$ cat src/rtl/slr_credit_tx_if.sv
// Producer-side and link-side handshake bundle for slr_credit_tx.
// master: the producer / remote-receiver side; slave: the credit transmitter.
interface slr_credit_tx_if #(
    parameter int unsigned WIDTH = 32
) ();
    logic             in_valid;
    logic             in_ready;
    logic [WIDTH-1:0] in_bits;
    logic             tx_valid;
    logic [WIDTH-1:0] tx_bits;
    logic             credit_in;

    modport master (
        output in_valid,
        output in_bits,
        output credit_in,
        input  in_ready,
        input  tx_valid,
        input  tx_bits
    );

    modport slave (
        input  in_valid,
        input  in_bits,
        input  credit_in,
        output in_ready,
        output tx_valid,
        output tx_bits
    );
endinterface

$ cat src/rtl/slr_credit_tx.sv
// Credit-based transmit end of an inter-SLR link.
// Holds one token per free slot in the remote receive FIFO, spends one per word sent and recovers
// one per (registered) credit_in pulse. All link-facing outputs are registered.
// Optional statistics counters are enabled by defining SLR_CREDIT_TX_STATS_EN.
module slr_credit_tx #(
    parameter int unsigned WIDTH    = 32,
    parameter int unsigned CREDITS  = 8,
    parameter int unsigned CREDIT_W = 4
) (
    input  logic                clock,
    input  logic                reset,
    slr_credit_tx_if.slave      link,
    output logic [CREDIT_W-1:0] credit_count,
    output logic [1:0]          link_state,
`ifdef SLR_CREDIT_TX_STATS_EN
    output logic [31:0]         tx_word_count,
    output logic [31:0]         stall_cycles,
`endif
    output logic                credit_err
);

    localparam logic [CREDIT_W-1:0] Full = CREDIT_W'(CREDITS);

    typedef enum logic [1:0] {
        StIdle  = 2'd0,
        StBusy  = 2'd1,
        StStall = 2'd2
    } state_e;

    state_e              state_q, state_d;
    logic [CREDIT_W-1:0] credits_q, credits_d;
    logic                credit_q;
    logic                tx_valid_q;
    logic [WIDTH-1:0]    tx_bits_q;
    logic                credit_err_q;
    logic                in_ready;
    logic                send;
    logic                overflow;

    // Ready depends only on the token register so no combinational path runs from in_valid.
    assign in_ready = (credits_q != '0);
    assign send     = link.in_valid & in_ready;

    // Token count next-state; a return with nothing spent at full count is an overflow and saturates.
    always_comb begin
        credits_d = credits_q;
        overflow  = 1'b0;
        if (send && !credit_q) begin
            credits_d = credits_q - 1'b1;
        end else if (!send && credit_q) begin
            if (credits_q == Full) begin
                overflow = 1'b1;
            end else begin
                credits_d = credits_q + 1'b1;
            end
        end
    end

    // Link state follows where the token count is heading.
    always_comb begin
        state_d = state_q;
        unique case (state_q)
            StIdle: begin
                if (credits_d == '0)        state_d = StStall;
                else if (credits_d != Full) state_d = StBusy;
            end
            StBusy: begin
                if (credits_d == '0)        state_d = StStall;
                else if (credits_d == Full) state_d = StIdle;
            end
            StStall: begin
                if (credits_d == Full)      state_d = StIdle;
                else if (credits_d != '0)   state_d = StBusy;
            end
            default: state_d = StIdle;
        endcase
    end

    // Credit capture, token counter, FSM, registered link outputs and sticky error.
    always_ff @(posedge clock or posedge reset) begin
        if (reset) begin
            credit_q     <= 1'b0;
            credits_q    <= Full;
            state_q      <= StIdle;
            tx_valid_q   <= 1'b0;
            tx_bits_q    <= '0;
            credit_err_q <= 1'b0;
        end else begin
            credit_q   <= link.credit_in;
            credits_q  <= credits_d;
            state_q    <= state_d;
            tx_valid_q <= send;
            if (send) begin
                tx_bits_q <= link.in_bits;
            end
            if (overflow) begin
                credit_err_q <= 1'b1;
            end
        end
    end

`ifdef SLR_CREDIT_TX_STATS_EN
    logic [31:0] tx_word_count_q;
    logic [31:0] stall_cycles_q;

    // Word counter wraps; stall counter saturates.
    always_ff @(posedge clock or posedge reset) begin
        if (reset) begin
            tx_word_count_q <= '0;
            stall_cycles_q  <= '0;
        end else begin
            if (send) begin
                tx_word_count_q <= tx_word_count_q + 32'd1;
            end
            if (link.in_valid && !in_ready && (stall_cycles_q != '1)) begin
                stall_cycles_q <= stall_cycles_q + 32'd1;
            end
        end
    end

    assign tx_word_count = tx_word_count_q;
    assign stall_cycles  = stall_cycles_q;
`endif

    assign link.in_ready = in_ready;
    assign link.tx_valid = tx_valid_q;
    assign link.tx_bits  = tx_bits_q;
    assign credit_count  = credits_q;
    assign link_state    = state_q;
    assign credit_err    = credit_err_q;

endmodule
$ cat src/flat_wrapper.sv
// flat-port wrapper written by rule: the top's interface ports become plain ports
module slr_credit_tx_flat 
#(
    parameter int unsigned WIDTH    = 32,
    parameter int unsigned CREDITS  = 8,
    parameter int unsigned CREDIT_W = 4
)
  (clock, reset, credit_count, link_state, credit_err, link_in_valid, link_in_bits, link_credit_in, link_in_ready, link_tx_valid, link_tx_bits);
  slr_credit_tx_if #(.WIDTH(WIDTH)) link_i ();
  input  logic clock;
  input  logic reset;
  output logic [CREDIT_W-1:0] credit_count;
  output logic [1:0] link_state;
  output logic credit_err;
  input wire logic [$bits(link_i.in_valid)-1:0] link_in_valid;
  input wire logic [$bits(link_i.in_bits)-1:0] link_in_bits;
  input wire logic [$bits(link_i.credit_in)-1:0] link_credit_in;
  output wire logic [$bits(link_i.in_ready)-1:0] link_in_ready;
  output wire logic [$bits(link_i.tx_valid)-1:0] link_tx_valid;
  output wire logic [$bits(link_i.tx_bits)-1:0] link_tx_bits;
  assign link_i.in_valid = link_in_valid;
  assign link_i.in_bits = link_in_bits;
  assign link_i.credit_in = link_credit_in;
  assign link_in_ready = link_i.in_ready;
  assign link_tx_valid = link_i.tx_valid;
  assign link_tx_bits = link_i.tx_bits;
  slr_credit_tx #(.WIDTH(WIDTH), .CREDITS(CREDITS), .CREDIT_W(CREDIT_W)) u_core (.clock(clock), .reset(reset), .link(link_i), .credit_count(credit_count), .link_state(link_state), .credit_err(credit_err));
endmodule
$ cat config.mk
export PLATFORM = ihp-sg13g2
export DESIGN_NAME = slr_credit_tx_flat
export DESIGN_NICKNAME = d
export VERILOG_FILES = /design/src/rtl/slr_credit_tx_if.sv /design/src/rtl/slr_credit_tx.sv /design/src/flat_wrapper.sv
export SDC_FILE = /design/constraint.sdc
export NUM_CORES = 1
export LEC_CHECK = 0
export ABC_AREA = 1
export BUFFER_PORTS_ARGS = -buffer_cell sg13g2_buf_2
export CORE_ASPECT_RATIO = 0.9
export CORE_UTILIZATION = 51
export DETAILED_ROUTE_END_ITERATION = 8
export PLACE_DENSITY = 0.84
export SLEW_MARGIN = 20
export SYNTH_ARGS = -nofsm -noshare
export SYNTH_HDL_FRONTEND = slang
export SYNTH_SLANG_ARGS = --single-unit
$ cat constraint.sdc
create_clock -name clock -period 2.3 [get_ports clock]
set_input_delay 0.345 -clock clock [delete_from_list [all_inputs] [get_ports clock]]
set_output_delay 0.345 -clock clock [all_outputs]
set_load 0.03 [all_outputs]
==> reports/metrics.yaml, run 1 <==
core_um2: 5420
yosysWarnings: 1
crit_path_end_kind: "flip-flop"
drv_fanout: 0
synth_xor_xnor_area_share_pct: 0.980
crit_required_ps: 2410
path_max_fanout: 8
postCtsSetupRepairBufs: 0
period_minus_slack_ps: 1500
crit_type: "reg2reg"
cts_tree: "done"
num-nets-final: 247
crit_path_start_kind: "flip-flop"
status: "finished clean"
layout_common_cells: "buf_2, dfrbpq_1, mux2_1, inv_1, nand2_1"
synth.yosys.seq_area_share_pct: 67.8
grt.overflow.total: 0
slew_violations: 0
preCtsSetupSlack_ps: 794
diodes: 0
intPower_mw: 1.65
routed_wl_um: 6290
final_hold_viol_count: 0
yosysUniqueCellTypes: 19
synthMuxAreaShare_pct: 19.6
synth_simple_gate_area_share_pct: 7.97
drt_iter0_drc: 72
clock_skew_ps: 4.56
cts_sinks: 41
p_sw_uw: 637
ant_nets: 0
synth_seq_cells: 41
synth_compound_area_share_pct: 0.979
hold_path_class: "in2reg"
grt_max_degree: 9
area_growth_pct: 30.5
sw_frac_of_total_pct: 27.8
postSynthAreaPerCell_um2: 25.3
drive_above_1_share_pct: 41.2
cts_resized: 0
arrival_ps: 1610
dr_total_vias: 1187
start_util_pct: 54.6
antenna_found_initial: 0
ir_drop_mv: 7.41
grt_usage_pct: 7.23
worstMarginPinSlew_ps: 245
die_y_um: 107
p_seq_share_pct: 57.2
gp_congestion: 0.537
finalNonFillerCells: 216
cts_buffer_depth: 2
drc: 0
period_share_pct: 65.1
leakage_nw: 124
dr.pass1.iters: 4
io_pins: 77
portBuffers: 76
final_common_cell: "buf_2"
cts-root-buf: "buf_4"
power_density_nw_per_um2: 592
wirelength_metal2_um: 3620
avgViaCountPerCell: 5.50
clockPowerShare_pct: 13.8
clk_pin_slew_worst_paths_ps: 40
finalSetupViolCount: 0
setup_slack_ps: 802
wl_per_cell_um: 29.1
dp_cells: 200
numCtsBuffers: 9
hpwl_um: 5180
wl_metal3_um: 2610
syn_inst: 117
fmaxAchievable_mhz: 667
holdBufCountCts: 0
grt_pass1_vias: 1305
synth_nets: 153
setup-tns-final_ps: 0
route.metal4.wl_um: 52
synth_comb_area_leader: "multiplexers"
n_tap_cell: 0
clock_latency_ps: 230
htreeDepth: 3
row_count: 18
grt_pass1_wl_um: 9390
max-cap-violations: 0
pwr-share-comb_pct: 29.0
rsz0062_at_grt: "false"
dieArea_um2: 12400
max-slew-margin-rel_pct: 90.2
synth.cell_area_um2: 2960
die_x_um: 115
==> routing by layer <==
metal / up-vias / share of wire (%) / global-route usage [%]
Metal4: 0 / 0.83 / 0
Metal1: 627 / - / -
Metal3: 19 / 42 / 10.2
Metal5: - / 0 / 0
Metal2: 541 / 58 / 20.5
==> path summary, 6_finish.rpt <==
check | end | slack, ps | cells after the start | from
setup / recovery | u_core.link.tx_bits[2] | 800 | 7 | u_core.credit_count[1]
max in group asynchronous | u_core.link.tx_bits[8] | 1320 | 4 | reset
setup reg to reg | u_core.link.tx_bits[2] | 800 | 7 | u_core.credit_count[1]
min in group asynchronous | u_core.link.tx_bits[19] | 460 | 2 | reset
hold reg to reg | u_core.link_state[0] | 310 | 1 | u_core.link_state[0]
hold / removal | u_core.credit_q | 200 | 1 | link_credit_in
==> flip-flops by register name, indices dropped and copies added (netlist names) <==
register and flops:
u_core.credit_count 4, u_core.credit_err 1, u_core.credit_q 1, u_core.link.tx_bits 32
u_core.link.tx_valid 1, u_core.link_state 2
==> through the flow <==
stage / utilization [%] / hold slack (ps) / power, mW / area, um^2
floorplan: - / 318 / 1.73 / 2960
global placement: 68.2 / 277 / 1.96 / 3700
detailed placement: 68.2 / 301 / 1.99 / 3700
CTS: 71.3 / 194 / 2.31 / 3860
global route: 71.3 / 179 / 2.39 / 3860
finish: 71.3 / 204 / 2.29 / 3860
==> worst max-delay path, stage by stage (launching register included) <==
cell and delay (ps):
dfrbpq_1 230, nor2_1 80, nand3_1 140, nand2_2 130
buf_1 200, buf_1 160, buf_1 230, mux2_1 220
==> synth_stat cells <==
master | number | share of area (%)
a21oi_1 | 1 | 0.31
a22oi_1 | 1 | 0.37
buf_2 | 3 | 0.92
dfrbpq_1 | 41 | 68
inv_1 | 8 | 1.5
inv_2 | 1 | 0.25
mux2_1 | 32 | 20
nand2_1 | 11 | 2.7
nand2_2 | 2 | 0.74
nand2b_1 | 1 | 0.31
nand3_1 | 6 | 1.8
nand3b_1 | 1 | 0.43
nand4_1 | 2 | 0.74
nor2_1 | 1 | 0.25
nor2_2 | 1 | 0.37
nor2b_1 | 1 | 0.31
nor3_1 | 1 | 0.31
o21ai_1 | 1 | 0.31
xnor2_1 | 2 | 0.98
==> kinds of logic (layout without fill, tap and decap cells) <==
family	count (synthesis)	after routing
mux	32	32
compound gates	3	3
xor+xnor	2	2
flops	41	41
simple gates	27	27
buf+inv	12	111
==> power by group through the flow <==
stage | Sequential (mW) | Combinational, mW | Clock (mW)
after floorplan | 1.49 | 0.244 | 0
after detailed placement | 1.32 | 0.671 | 0
after global routing | 1.33 | 0.709 | 0.355
final | 1.31 | 0.663 | 0.315
after global placement | 1.31 | 0.654 | 0
after CTS | 1.31 | 0.672 | 0.326
==> final cells by class <==
cell class / count / area, um^2
clock buffers: 9 / 131
fillers: 246 / 1560
flip-flops and latches: 41 / 2010
clock inverters: 7 / 38.1
multi-input cells: 64 / 875
repair buffers: 86 / 762
inverters: 9 / 50.8
(Power assumes the default switching activity.)
==> run 2: changes to the inputs <==
Settings changed: CORE_UTILIZATION 51 to 43, PLACE_DENSITY 0.84 to 0.75.
Clock period 2.3 ns to 1.3 ns, I/O delays scaled along.
==> run 2 against run 1 <==
- critical path depth rose by 1
- final cell count increased by 1.9%
- register-to-register slack worse by 690 ps
- flip-flop and latch count is the same
- design area up 0.89%
==> reports/metrics.yaml, run 2 (synthesized netlist as in run 1, its figures left out) <==
holdBufCountCts: 0  # unchanged
drive_above_1_share_pct: 41.8  # +0.61 points
avgViaCountPerCell: 5.48  # -0.25%
final_common_cell: "buf_2"
clk_pin_slew_worst_paths_ps: 40  # about the same
drv_fanout: 0  # unchanged
crit_path_end_kind: "flip-flop"
ir_drop_mv: 13.4  # +81%
numCtsBuffers: 9  # unchanged
antenna_found_initial: 0  # unchanged
clock_skew_ps: 4.36  # -0.206 ps
area_growth_pct: 31.7
hpwl_um: 5030  # -2.8%
wl_per_cell_um: 28.5  # -2.0%
dr.pass1.iters: 2  # -2
status: "finished clean"
power_density_nw_per_um2: 1040  # +76%
grt_pass1_wl_um: 9200  # -2.0%
r2r_start: "u_core.credit_count[0]"
layout_common_cells: "buf_2, dfrbpq_1, mux2_1, inv_1, buf_1"
min-delay-start: "link_credit_in"
cts_buffer_depth: 2  # unchanged
die_x_um: 122  # +6.2%
wl_metal3_um: 2810  # +7.4%
slew_violations: 0  # unchanged
start_util_pct: 45.1  # -9.5 points
wirelength_metal2_um: 3450  # -4.6%
grt.overflow.total: 0  # unchanged
place_area_um2: 3720  # +0.69%
cts-root-buf: "buf_4"
n_tap_cell: 0  # unchanged
rsz0062_at_grt: "false"
row_count: 20  # +2
dr_total_vias: 1206  # +1.6%
crit_type: "reg2reg"
final_hold_viol_count: 0  # unchanged
finalSetupViolCount: 0  # unchanged
clock_latency_ps: 230  # about the same
gp_congestion: 0.536  # -0.30%
worstMarginPinSlew_ps: 241  # -4.70 ps
htreeDepth: 3  # unchanged
die_y_um: 114  # +6.0%
cts_tree: "done"
core_um2: 6570  # +21%
path_max_fanout: 5  # -3
grt_pass1_vias: 1337  # +2.5%
final_area_um2: 3900  # +0.89%
crit_path_start_kind: "flip-flop"
grt_usage_pct: 6.27  # -0.95 points
largest_reg_flops: 32  # unchanged
route.metal4.wl_um: 14  # -73%
max-slew-margin-rel_pct: 90.4  # +0.19 points
grt_max_degree: 9  # unchanged
utilization_pct: 59.4  # -12 points
drc: 0  # unchanged
routed_wl_um: 6270  # -0.21%
ant_nets: 0  # unchanged
diodes: 0  # unchanged
fmaxAchievable_mhz: 841  # +26%
period_minus_slack_ps: 1190  # -309 ps
cts_sinks: 41  # unchanged
io_pins: 77  # unchanged
hold_path_class: "in2reg"
highest_layer: "Metal4"
crit_required_ps: 1400  # -1010 ps
period_share_pct: 91.5  # +26 points
dieArea_um2: 13900  # +13%
arrival_ps: 1290  # -320 ps
leakage_nw: 193  # +56%
portBuffers: 76  # unchanged
drt_iter0_drc: 118  # +64%
ff2ff_path_depth: 8  # +1
num-nets-final: 251  # +1.6%
cp-startpoint: "u_core.credit_count[0]"
min_delay_path_depth: 1  # unchanged
max-cap-violations: 0  # unchanged
setup-tns-final_ps: 0  # unchanged
==> run 2: changes by cell type in the layout (fill, tap and decap cells not counted) <==
| cell | delta |
|---|---|
| buf_1 | +2 |
| buf_2 | +2 |
| dfrbpq_1 | -1 |
| dfrbpq_2 | +1 |
==> run 2: what timing repair did <==
item / 4_1_cts / 5_1_grt
setup endpoints to repair: 0 / 1
setup buffers: 0 / 1
endpoints found under the hold margin: 0 / 0
resized for setup: 0 / 1
==> run 2: per-layer routing <==
metal / global-route usage, % / vias up
Metal5: 0 / -
Metal4: 0 / 0
Metal3: 10.2 / 6
Metal2: 15.7 / 568
Metal1: - / 632
==> run 2: cell type report <==
class,count,area (um^2)
multi-input combinational,64,875
timing repair buffer,90,795
inverter,9,50.8
fill,337,2670
clock inverter,7,38.1
sequential,41,2010
clock buffer,9,131
==> run 2: worst paths after layout <==
| kind | end | slack (ps) |
|---|---|---|
| max in group asynchronous | u_core.link.tx_bits[31] | 660 |
| worst max register to register | u_core.link_state[1] | 110 |
| worst min-delay path | u_core.credit_q | 50 |
| worst min register to register | u_core.credit_err | 290 |
| min in group asynchronous | u_core.link.tx_bits[11] | 320 |
| worst max-delay path | u_core.link_state[1] | 110 |
==> run 2: critical path, cell delays in order, from the launching register on <==
cell	delay (ps)
dfrbpq_1	240
inv_1	60
nand3_1	80
nand4_1	220
nand2_1	80
nand2_1	80
xnor2_1	140
nand3_1	110
nor2b_1	70
==> run 2: power by group <==
group | total (mW) | internal, mW | switching, mW
logic | 1.19 | 0.485 | 0.706
clock network | 0.556 | 0.270 | 0.286
registers | 2.31 | 2.18 | 0.140
==> run 2: metrics by stage <==
stage	std cells	power [mW]	worst slack, ps	hold WS, ps
2_1_floorplan	117	3.06	42.7	227
3_3_place_gp	203	3.48	248	276
3_5_place_dp	203	3.52	147	283
4_1_cts	219	4.08	131	43.8
5_1_grt	220	4.23	8.50	19.8
6_report	220	4.06	111	53.2
==> run 3: changes to the inputs <==
Settings changed: REMOVE_ABC_BUFFERS from default to 1.
==> run 3 against run 2 <==
- largest power group unchanged
- flip-flop and latch count stayed put
- utilization is 0.17 points lower
- power is 0.27% lower
==> reports/metrics.yaml, run 3 (synthesized netlist as in run 1, its figures left out) <==
drc: 0  # unchanged
final_hold_viol_count: 0  # unchanged
clk_pin_slew_worst_paths_ps: 40  # about the same
fmaxAchievable_mhz: 843  # +0.24%
crit_type: "reg2reg"
cts_tree: "done"
multi_input_area_um2: 875  # unchanged
cpLargestDelayFamily: "simple AND/OR/NAND/NOR gates"
clock_skew_ps: 5.32  # +0.965 ps
start_util_pct: 45.1  # unchanged
final_common_cell: "buf_2"
num-nets-final: 250  # -0.40%
grt_pass1_wl_um: 9660  # +5.0%
cts-root-buf: "buf_4"
final_area_um2: 3890  # -0.28%
drive_above_1_share_pct: 41.1  # -0.72 points
ir_drop_mv: 6.94  # -48%
wl_per_cell_um: 28.9  # +1.5%
area.sequential_um2: 2010  # about the same
route.metal4.wl_um: 76  # +440%
crit_chain: "nor2_1 -> nand3_1 -> nand4_1 -> buf_1 -> nand3_1 -> nand2_2 -> nor2_2 -> nand3_1 -> nor2b_1"
die_y_um: 114  # unchanged
cts_sinks: 41  # unchanged
status: "finished clean"
dr.pass1.iters: 4  # +2
max-slew-margin-rel_pct: 90.4  # about the same
row_count: 20  # unchanged
period_share_pct: 91.3  # -0.22 points
clock_latency_ps: 230  # about the same
crit_required_ps: 1400  # about the same
drt_iter0_drc: 65  # -45%
crit_path_end_kind: "flip-flop"
finalSetupViolCount: 0  # unchanged
crit_path_start_kind: "flip-flop"
io_pins: 77  # unchanged
setup-tns-final_ps: 0  # unchanged
fillers: 343  # +1.8%
max-cap-violations: 0  # unchanged
place_area_um2: 3710  # -0.44%
leakage_nw: 192  # -0.33%
arrival_ps: 1290  # about the same
crit_buf_inv: 1  # unchanged
drv_fanout: 0  # unchanged
portBuffers: 76  # unchanged
htreeDepth: 3  # unchanged
numCtsBuffers: 9  # unchanged
worstMarginPinSlew_ps: 242  # +1.31 ps
dr_total_vias: 1187  # -1.6%
grt_pass1_vias: 1336  # -0.075%
ant_nets: 0  # unchanged
cp_slowest_cell: "dfrbpq_1"
critPathMostFrequentCell: "nand3_1"
avgViaCountPerCell: 5.42  # -1.1%
wl_metal3_um: 2860  # +2.0%
layout_common_cells: "buf_2, dfrbpq_1, mux2_1, inv_1, buf_1"
path_max_fanout: 7  # +2
gp_congestion: 0.586  # +9.3%
n_tap_cell: 0  # unchanged
holdBufCountCts: 0  # unchanged
dieArea_um2: 13900  # unchanged
grt_usage_pct: 6.64  # +0.37 points
cts_buffer_depth: 2  # unchanged
core_um2: 6570  # unchanged
hold_path_class: "in2reg"
grt_max_degree: 9  # unchanged
slew_violations: 0  # unchanged
grt.overflow.total: 0  # unchanged
die_x_um: 122  # unchanged
total_power_mw: 4.05  # -0.27%
cp_slowest_stage_delay_ps: 250  # about the same
area_growth_pct: 31.3
routed_wl_um: 6340  # +1.1%
antenna_found_initial: 0  # unchanged
hpwl_um: 5200  # +3.4%
wirelength_metal2_um: 3400  # -1.5%
power_density_nw_per_um2: 1040  # about the same
diodes: 0  # unchanged
largest_reg_flops: 32  # unchanged
period_minus_slack_ps: 1190  # -2.88 ps
## run 3: cell types whose count changed in the layout (fill, tap and decap cells not counted), sizes merged
cell  change
buf       -1
## run 3: timing repair
item	CTS	global route
setup endpoints to repair	0	1
setup buffers	0	2
gates resized for setup	0	0
## run 3: final timing paths
path / start / to / slack [ps] / cells after the start
setup / recovery: u_core.credit_count[1] / u_core.link_state[1] / 110 / 9
hold / removal: link_credit_in / u_core.credit_q / 60 / 1
setup reg to reg: u_core.credit_count[1] / u_core.link_state[1] / 110 / 9
hold reg to reg: u_core.credit_err / u_core.credit_err / 300 / 1
max in group asynchronous: reset / u_core.link.tx_bits[9] / 590 / 4
min in group asynchronous: reset / u_core.link.tx_bits[14] / 270 / 2
## run 3: where the power goes
group / switching, mW / total, mW / internal (mW)
sequential: 0.148 / 2.32 / 2.17
clock: 0.289 / 0.560 / 0.270
combinational: 0.689 / 1.17 / 0.482
total: 1.13 / 4.05 / 2.92
## run 3: worst register-to-register path, delay by kind of cell, from the launching register on
kind	cells	stage delay [ps]
flops	1	250
buf+inv	1	120
simple gates	8	700
## run 3: per-layer routing
layer   track usage (%)  up-vias  share of wire [%]
Metal1                -      634                  -
Metal2             16.8      536                 54
Metal3             10.7       17                 45
Metal4                0        0                1.2
Metal5                0        -                  0
## run 3: final cells by class
class	instances	share of cell area, %
flip-flops and latches	41	51.7
multi-input cells	64	22.5
repair buffers	89	20.2
clock buffers	9	3.36
inverters	9	1.31
clock inverters	7	0.980
## run 3: per-stage QoR
stage	utilization [%]	cells	hold WS, ps	setup slack [ps]
2_1_floorplan	-	114	227	-268
3_3_place_gp	56.4	201	277	238
3_5_place_dp	56.4	201	275	129
4_1_cts	59.0	217	42.9	117
5_1_grt	59.2	219	26.5	-10.9
6_report	59.2	219	55.6	113
